File: config.mk
export PLATFORM = asap7
export DESIGN_NAME = mc_datapath
export DESIGN_NICKNAME = d
export VERILOG_FILES = /design/src/rtl/mc_datapath.sv
export SDC_FILE = /design/constraint.sdc
export NUM_CORES = 2
export LEC_CHECK = 0
export ABC_AREA = 1
export BUFFER_PORTS_ARGS = -buffer_cell BUFx2_ASAP7_75t_R
export CORE_MARGIN = 3
export CORE_UTILIZATION = 45
export CORNER = BC
export CTS_CLUSTER_DIAMETER = 8
export CTS_CLUSTER_SIZE = 28
export DETAILED_ROUTE_END_ITERATION = 12
export PLACE_DENSITY = 0.65
export REMOVE_ABC_BUFFERS = 1
export SLEW_MARGIN = 0
export SYNTH_ARGS = -nofsm -noshare
export SYNTH_HDL_FRONTEND = slang
export SYNTH_SLANG_ARGS = --single-unit
File: constraint.sdc
# times in ps, capacitances in fF
create_clock -name clk -period 483 [get_ports clk]
set_input_delay 0 -clock clk [delete_from_list [all_inputs] [get_ports clk]]
set_output_delay 0 -clock clk [all_outputs]
set_load 1 [all_outputs]
File: src/rtl/mc_datapath.sv
// mc_datapath: multi-cycle RV-style integer datapath.
// Each instruction walks IF -> ID -> EX -> (MEM) -> (WB) under a small FSM.
// Control signals come from an external decoder and are captured in ID.
//
// Ports
//   clk, rst        : clock, synchronous active-high reset
//   instr           : instruction word at PC, captured into IR in IF
//   ALUSrc .. Branch: control bits, captured in ID
//   immSel          : immediate format (00 I, 01 S, 10 B, 11 U)
//   ALUCtrl         : ALU operation select
//   dReadData, dAck : data memory return path
//   PC              : fetch address of the current instruction
//   dReq, dWe       : data memory request / write strobe
//   dAddress        : data memory address
//   dWriteData      : store data
//   WriteBackData   : last value presented to the register file
//   Zero            : registered ALU zero flag
//   state           : FSM state (IF=0 ID=1 EX=2 MEM=3 WB=4)
//   instrDone       : one-cycle retire pulse
//
// Memory handshake: dReq rises on entry to MEM and stays high, with
// dAddress/dWe/dWriteData frozen, until the cycle in which dAck=1; the
// transfer completes on that edge and dReq is low the following cycle.
// dAck is ignored in every other state.
module mc_datapath #(
    parameter int          XLEN       = 32,
    parameter int          NREGS      = 32,
    parameter logic [31:0] INITIAL_PC = 32'h00400000
) (
    input  logic            clk,
    input  logic            rst,
    input  logic [31:0]     instr,
    input  logic            ALUSrc,
    input  logic            MemToReg,
    input  logic            MemRead,
    input  logic            MemWrite,
    input  logic            RegWrite,
    input  logic            Branch,
    input  logic [1:0]      immSel,
    input  logic [3:0]      ALUCtrl,
    input  logic [XLEN-1:0] dReadData,
    input  logic            dAck,
    output logic [XLEN-1:0] PC,
    output logic            dReq,
    output logic            dWe,
    output logic [XLEN-1:0] dAddress,
    output logic [XLEN-1:0] dWriteData,
    output logic [XLEN-1:0] WriteBackData,
    output logic            Zero,
    output logic [2:0]      state,
    output logic            instrDone
);

    localparam int              SW     = $clog2(XLEN);
    localparam int              AW     = (NREGS > 1) ? $clog2(NREGS) : 1;
    localparam logic [XLEN-1:0] PC_RST = XLEN'(INITIAL_PC);

    typedef enum logic [2:0] {
        S_IF  = 3'd0,
        S_ID  = 3'd1,
        S_EX  = 3'd2,
        S_MEM = 3'd3,
        S_WB  = 3'd4
    } state_t;

    state_t state_q, state_d;

    logic [31:0]     ir_q;
    logic [XLEN-1:0] pc_q, a_q, b_q, imm_q, alu_out_q, mdr_q;
    logic            zero_q;
    logic            alusrc_q, memtoreg_q, memread_q, memwrite_q, regwrite_q, branch_q;
    logic [3:0]      aluctrl_q;
    logic [4:0]      rd_q;

    logic            dreq_q, dwe_q;
    logic [XLEN-1:0] daddr_q, dwdata_q, wbdata_q;

    logic [XLEN-1:0] regs [NREGS];

    // ---------------- immediate generation (from IR) ----------------
    logic [XLEN-1:0] imm_i, imm_s, imm_b, imm_u, imm_sel;

    assign imm_i = {{(XLEN-12){ir_q[31]}}, ir_q[31:20]};
    assign imm_s = {{(XLEN-12){ir_q[31]}}, ir_q[31:25], ir_q[11:7]};
    assign imm_b = {{(XLEN-12){ir_q[31]}}, ir_q[7], ir_q[30:25], ir_q[11:8], 1'b0};
    // ir_q[31] doubles as the top of the 20-bit field and its sign.
    assign imm_u = {{(XLEN-31){ir_q[31]}}, ir_q[30:12], 12'b0};

    always_comb begin
        imm_sel = imm_i;
        case (immSel)
            2'b00:   imm_sel = imm_i;
            2'b01:   imm_sel = imm_s;
            2'b10:   imm_sel = imm_b;
            default: imm_sel = imm_u;
        endcase
    end

    // ---------------- register file read ----------------
    logic [4:0]      rs1_idx, rs2_idx;
    logic [XLEN-1:0] rs1_val, rs2_val;

    assign rs1_idx = ir_q[19:15];
    assign rs2_idx = ir_q[24:20];

    // x0 and out-of-range indices read as zero.
    assign rs1_val = (rs1_idx == 5'd0 || 32'(rs1_idx) >= NREGS) ? '0 : regs[rs1_idx[AW-1:0]];
    assign rs2_val = (rs2_idx == 5'd0 || 32'(rs2_idx) >= NREGS) ? '0 : regs[rs2_idx[AW-1:0]];

    // ---------------- ALU ----------------
    logic [XLEN-1:0] op2, alu_res;
    logic [SW-1:0]   shamt;

    assign op2   = alusrc_q ? imm_q : b_q;
    assign shamt = op2[SW-1:0];

    always_comb begin
        alu_res = '0;
        case (aluctrl_q)
            4'b0000: alu_res = a_q & op2;
            4'b0001: alu_res = a_q | op2;
            4'b0010: alu_res = a_q + op2;
            4'b0110: alu_res = a_q - op2;
            4'b0111: alu_res = ($signed(a_q) < $signed(op2)) ? {{(XLEN-1){1'b0}}, 1'b1} : '0;
            4'b1000: alu_res = a_q >> shamt;
            4'b1001: alu_res = a_q << shamt;
            4'b1010: alu_res = $signed(a_q) >>> shamt;
            4'b1101: alu_res = a_q ^ op2;
            default: alu_res = '0;
        endcase
    end

    logic            mem_op, wb_en;
    logic [XLEN-1:0] wb_val;

    assign mem_op = memread_q | memwrite_q;
    assign wb_val = memtoreg_q ? mdr_q : alu_out_q;
    // Writes to x0 or beyond the implemented registers are dropped.
    assign wb_en  = (state_q == S_WB) && regwrite_q && (rd_q != 5'd0) && (32'(rd_q) < NREGS);

    // ---------------- FSM ----------------
    always_ff @(posedge clk) begin
        if (rst) state_q <= S_IF;
        else     state_q <= state_d;
    end

    always_comb begin
        state_d   = S_IF;
        instrDone = 1'b0;
        case (state_q)
            S_IF: state_d = S_ID;
            S_ID: state_d = S_EX;
            S_EX: begin
                if (mem_op)          state_d = S_MEM;
                else if (regwrite_q) state_d = S_WB;
                else begin
                    state_d   = S_IF;
                    instrDone = 1'b1;
                end
            end
            S_MEM: begin
                state_d = S_MEM;
                if (dAck) begin
                    if (regwrite_q) state_d = S_WB;
                    else begin
                        state_d   = S_IF;
                        instrDone = 1'b1;
                    end
                end
            end
            S_WB: begin
                state_d   = S_IF;
                instrDone = 1'b1;
            end
            default: state_d = S_IF;
        endcase
    end

    // ---------------- datapath registers ----------------
    always_ff @(posedge clk) begin
        if (rst) begin
            ir_q       <= '0;
            pc_q       <= PC_RST;
            a_q        <= '0;
            b_q        <= '0;
            imm_q      <= '0;
            alu_out_q  <= '0;
            mdr_q      <= '0;
            zero_q     <= 1'b0;
            alusrc_q   <= 1'b0;
            memtoreg_q <= 1'b0;
            memread_q  <= 1'b0;
            memwrite_q <= 1'b0;
            regwrite_q <= 1'b0;
            branch_q   <= 1'b0;
            aluctrl_q  <= '0;
            rd_q       <= '0;
            dreq_q     <= 1'b0;
            dwe_q      <= 1'b0;
            daddr_q    <= '0;
            dwdata_q   <= '0;
            wbdata_q   <= '0;
        end else begin
            case (state_q)
                S_IF: ir_q <= instr;
                S_ID: begin
                    alusrc_q   <= ALUSrc;
                    memtoreg_q <= MemToReg;
                    memread_q  <= MemRead;
                    memwrite_q <= MemWrite;
                    regwrite_q <= RegWrite;
                    branch_q   <= Branch;
                    aluctrl_q  <= ALUCtrl;
                    rd_q       <= ir_q[11:7];
                    a_q        <= rs1_val;
                    b_q        <= rs2_val;
                    imm_q      <= imm_sel;
                end
                S_EX: begin
                    alu_out_q <= alu_res;
                    zero_q    <= (alu_res == '0);
                    // Branch target always uses the B-format offset from IR.
                    if (branch_q && alu_res == '0) pc_q <= pc_q + imm_b;
                    else                           pc_q <= pc_q + XLEN'(4);
                    if (mem_op) begin
                        dreq_q   <= 1'b1;
                        dwe_q    <= memwrite_q;
                        daddr_q  <= alu_res;
                        dwdata_q <= b_q;
                    end
                end
                S_MEM: begin
                    if (dAck) begin
                        dreq_q <= 1'b0;
                        dwe_q  <= 1'b0;
                        // A combined read+write is treated as a store only.
                        if (memread_q && !memwrite_q) mdr_q <= dReadData;
                    end
                end
                S_WB: wbdata_q <= wb_val;
                default: ;
            endcase
        end
    end

    always_ff @(posedge clk) begin
        if (rst) begin
            for (int i = 0; i < NREGS; i++) regs[i] <= '0;
        end else if (wb_en) begin
            regs[rd_q[AW-1:0]] <= wb_val;
        end
    end

    // Opcode/funct3 fields are decoded outside this block.
    logic unused_ir_bits;
    assign unused_ir_bits = ^{ir_q[6:0], ir_q[14:12]};

    assign PC            = pc_q;
    assign dReq          = dreq_q;
    assign dWe           = dwe_q;
    assign dAddress      = daddr_q;
    assign dWriteData    = dwdata_q;
    assign WriteBackData = wbdata_q;
    assign Zero          = zero_q;
    assign state         = state_q;

endmodule
==> qor.csv <==
metric,value,unit
share of layout cells above drive strength 1,26.9,%
grt total ovfl,0,
largest net degree at the start of global routing,116,
Global Route M3 Usage,30.1,%
detailed placement HPWL,29200,um
row count,192,
Worst EP required,554,ps
fin. max-slew vios,67,
post-synthesis xor/xnor area fraction,1.21,%
Synth Instances,10700,
Finish-stage setup viols,31,
M2 Resource Use GR,31.2,%
GRT Total Usage,14.7,%
IO Port Bufs,205,
CTS tree,done,
clock tree buffer depth,3,
post-synth cell types,49,
total die area,3390,um^2
"leading cell types in the layout, fill and taps excluded","AO21x1, INVx1, DFFHQNx1",
Crit path arrival time,602,ps
worst r2r src,alusrc_q,
Vias/cell,9.34,
Num CTS Buffers,106,
RSZ-0062 raised after global routing,true,
"flops & latches, synth",1335,
Setup WS pre-CTS,-41.8,ps
Final min period,532,ps
Reg power frac,26.5,%
Clock transition at path regs,15,ps
CP endpoint kind,register,
Syn Area/Cell,0.115,um^2
Synth area leader,DFFHQNx1,
highest clock rate,1880,MHz
Sink Count,1335,
core area,2700,um^2
Pleak,0.938,uW
I/O pin cnt,214,
total number of vias,112000,
PnR worst setup slack,-48.9,ps
Startpoint Class,register,
Reg area,389,um^2
worst slew pin tran,385,ps
CTS H-Tree Depth,3,
Placer Congestion,0.668,
failing checks,"max-capacitance violations, max-slew violations, negative setup slack",
area delta synth->final,12.3,%
area of the mapped netlist,1230,um^2
Switch Pwr,6320,uW
diodes inserted,0,
CP startpoint,alusrc_q,
Critical Path Sink,PC[6],
simple logic cell fraction of the synthesized area,11.9,%
die height,58.2,um
DRC Markers,0,
hold_ws,16.1,ps
R2R Setup Slk,-49,ps
"most common cell after layout, fill and taps aside",AO21x1,
clock network fraction of design power,32.3,%
vias in the first global route,94100,
multi-input logic area,694,um^2
power density over cell area,12300,nW/um^2
Combinational Power Share,41.2,%
Fillers,13400,
worst r2r dst,PC[6],
"antenna viol nets, final",0,
crit path max fanout,29,
P_int,10700,uW
GR peak layer,M2,
DRT Wirelength,44300,um
register area share after synthesis,31.7,%
status,"complete, but fails checks",
initial DRC count,3291,
Switching Share,37.1,%
peak supply drop,6000,uV
Hold Path Class,input port to register,
Final Hold Fails,0,
post-synthesis adder-cell area fraction,0.184,%
Rel. slew slack,-20.2,%
Clock Latency Late Sink,93,ps
post-synth top area share,31.7,%
largest family of logic cells by synthesized area,compound AO/OA/AOI/OAI gates,
max-cap violation count,1,
per-cell routed wire length,3.70,um
CP max-delay cell,DFFHQNx2,
first-pass GRT wire length,61500,um
Final #Nets,11400,
Root Driver,BUFx16f,
Initial Utilization,45.4,%
synth top area cells,"DFFHQNx1, AO21x1, AO32x1",
crit share post-route,110,%
Compound-Gate Fraction of Synth Area,43.0,%
clock skew,17.0,ps
"Warnings, synthesis",1,
Die Wd,58.2,um
drt pass-1 iters,6,
M4 Usage GRT,5.62,%
CP peak stage delay,54,ps
Worst Setup Path Type,register to register,
R2R cell count,28,
flip-flops by register name, indices dropped and copies added (netlist names), 3 cells and up, named ones only:
register,flops
dAddress,32
WriteBackData,32
PC,31
alu_out_q,32
ir_q,25
a_q,32
rd_q,5
mdr_q,32
b_q,32
aluctrl_q,4
state,3
regs,992
dWriteData,32
imm_q,32
area by class of cell:
class / count / area share, %
sequential: 1335 / 28.3
inverter: 1484 / 4.77
clock inverter: 74 / 1.27
multi-input combinational: 6784 / 50.3
timing repair buffer: 1590 / 10.5
tap: 578 / 1.22
timing repair inverter: 1 / 0.00740
clock buffer: 128 / 3.68
tie: 1 / 0.00317
stage by stage:
stage / total power (uW) / setup TNS [ps] / utilization (%) / area [um^2] / cells
global placement: 11100 / -1022 / 46.3 / 1250 / 11100
finish: 17000 / -1367 / 51.0 / 1380 / 12000
global route: 17300 / -1506 / 51.0 / 1380 / 12000
detailed placement: 11200 / -1181 / 46.6 / 1260 / 11200
floorplan: 10600 / -655761 / - / 1150 / 9604
CTS: 16700 / -743 / 50.7 / 1370 / 11900
what timing repair did:
item                                    in CTS  in global routing
endpoints found under the setup margin      31                 32
setup buffers                               16                 45
hold endpoints to repair                   189                  0
cloned                                       2                  5
pin swaps                                   67                 38
resized for setup                           33                 65
hold buffers                               523                  0
logic make-up (layout without fill, tap and decap cells):
kind of cell	Yosys count	in the layout
buffers and inverters	2564	3277
adder cells (fa/ha/maj)	15	15
XOR/XNOR	93	93
other	1	1
flip-flops	1335	1335
AO/OA/AOI/OAI	5085	5085
AND/OR/NAND/NOR	1591	1591
worst min path at each step:
stage                              from  slack, ps  cells after the start      endpoint
final                               rst         16                      6   regs[25][6]
after global routing             ALUSrc         11                      9      alusrc_q
after CTS                 dReadData[13]        0.3                      9     mdr_q[13]
after detailed placement     ALUCtrl[2]         17                      2  aluctrl_q[2]
after global placement       ALUCtrl[2]         17                      2  aluctrl_q[2]
after floorplan                     rst         -5                      1        PC[10]
Yosys cell counts (all sizes together):
| library cell | instances |
|---|---|
| AO21 | 2016 |
| INV | 1484 |
| DFFHQN | 1335 |
| AO32 | 1131 |
| BUF | 1080 |
| NAND2 | 715 |
| OA21 | 667 |
| AOI21 | 562 |
| OAI21 | 460 |
| NOR2 | 376 |
| AND2 | 232 |
| AND3 | 143 |
| OA211 | 134 |
| XOR2 | 78 |
| AO221 | 52 |
| OR4 | 37 |
| AOI22 | 36 |
| NAND3 | 36 |
| NOR3 | 16 |
| OR2 | 15 |
| XNOR2 | 15 |
| OR3 | 13 |
| MAJ | 11 |
| AO22 | 10 |
| AOI211 | 8 |
| AND4 | 4 |
| AOI221 | 4 |
| FA | 4 |
| AND5 | 3 |
| OA22 | 2 |
| OAI22 | 2 |
| OA31 | 1 |
| OR5 | 1 |
| TIELO | 1 |
critical path: cells and delay by family, from the launching register on:
kind	cells	cell delay (ps)
AOI/OAI and AO/OA	7	101
and+or+nand+nor	12	163
buffers and inverters	9	158
DFF	1	54
routing by layer:
layer / vias to the layer above / routed length, um
M1: 38800 / -
M2: 60500 / 13400
M3: 11300 / 21200
M4: 1204 / 7410
M5: 37 / 2140
M6: 19 / 41
M7: - / 52
power by group through the flow:
stage               logic, uW  registers (uW)  clock network (uW)
floorplan                5680            4920                   0
finish                   7020            4510                5490
global route             7150            4510                5630
detailed placement       6590            4640                   0
global placement         6440            4640                   0
CTS                      6760            4510                5480
(Power assumes the default switching activity.)
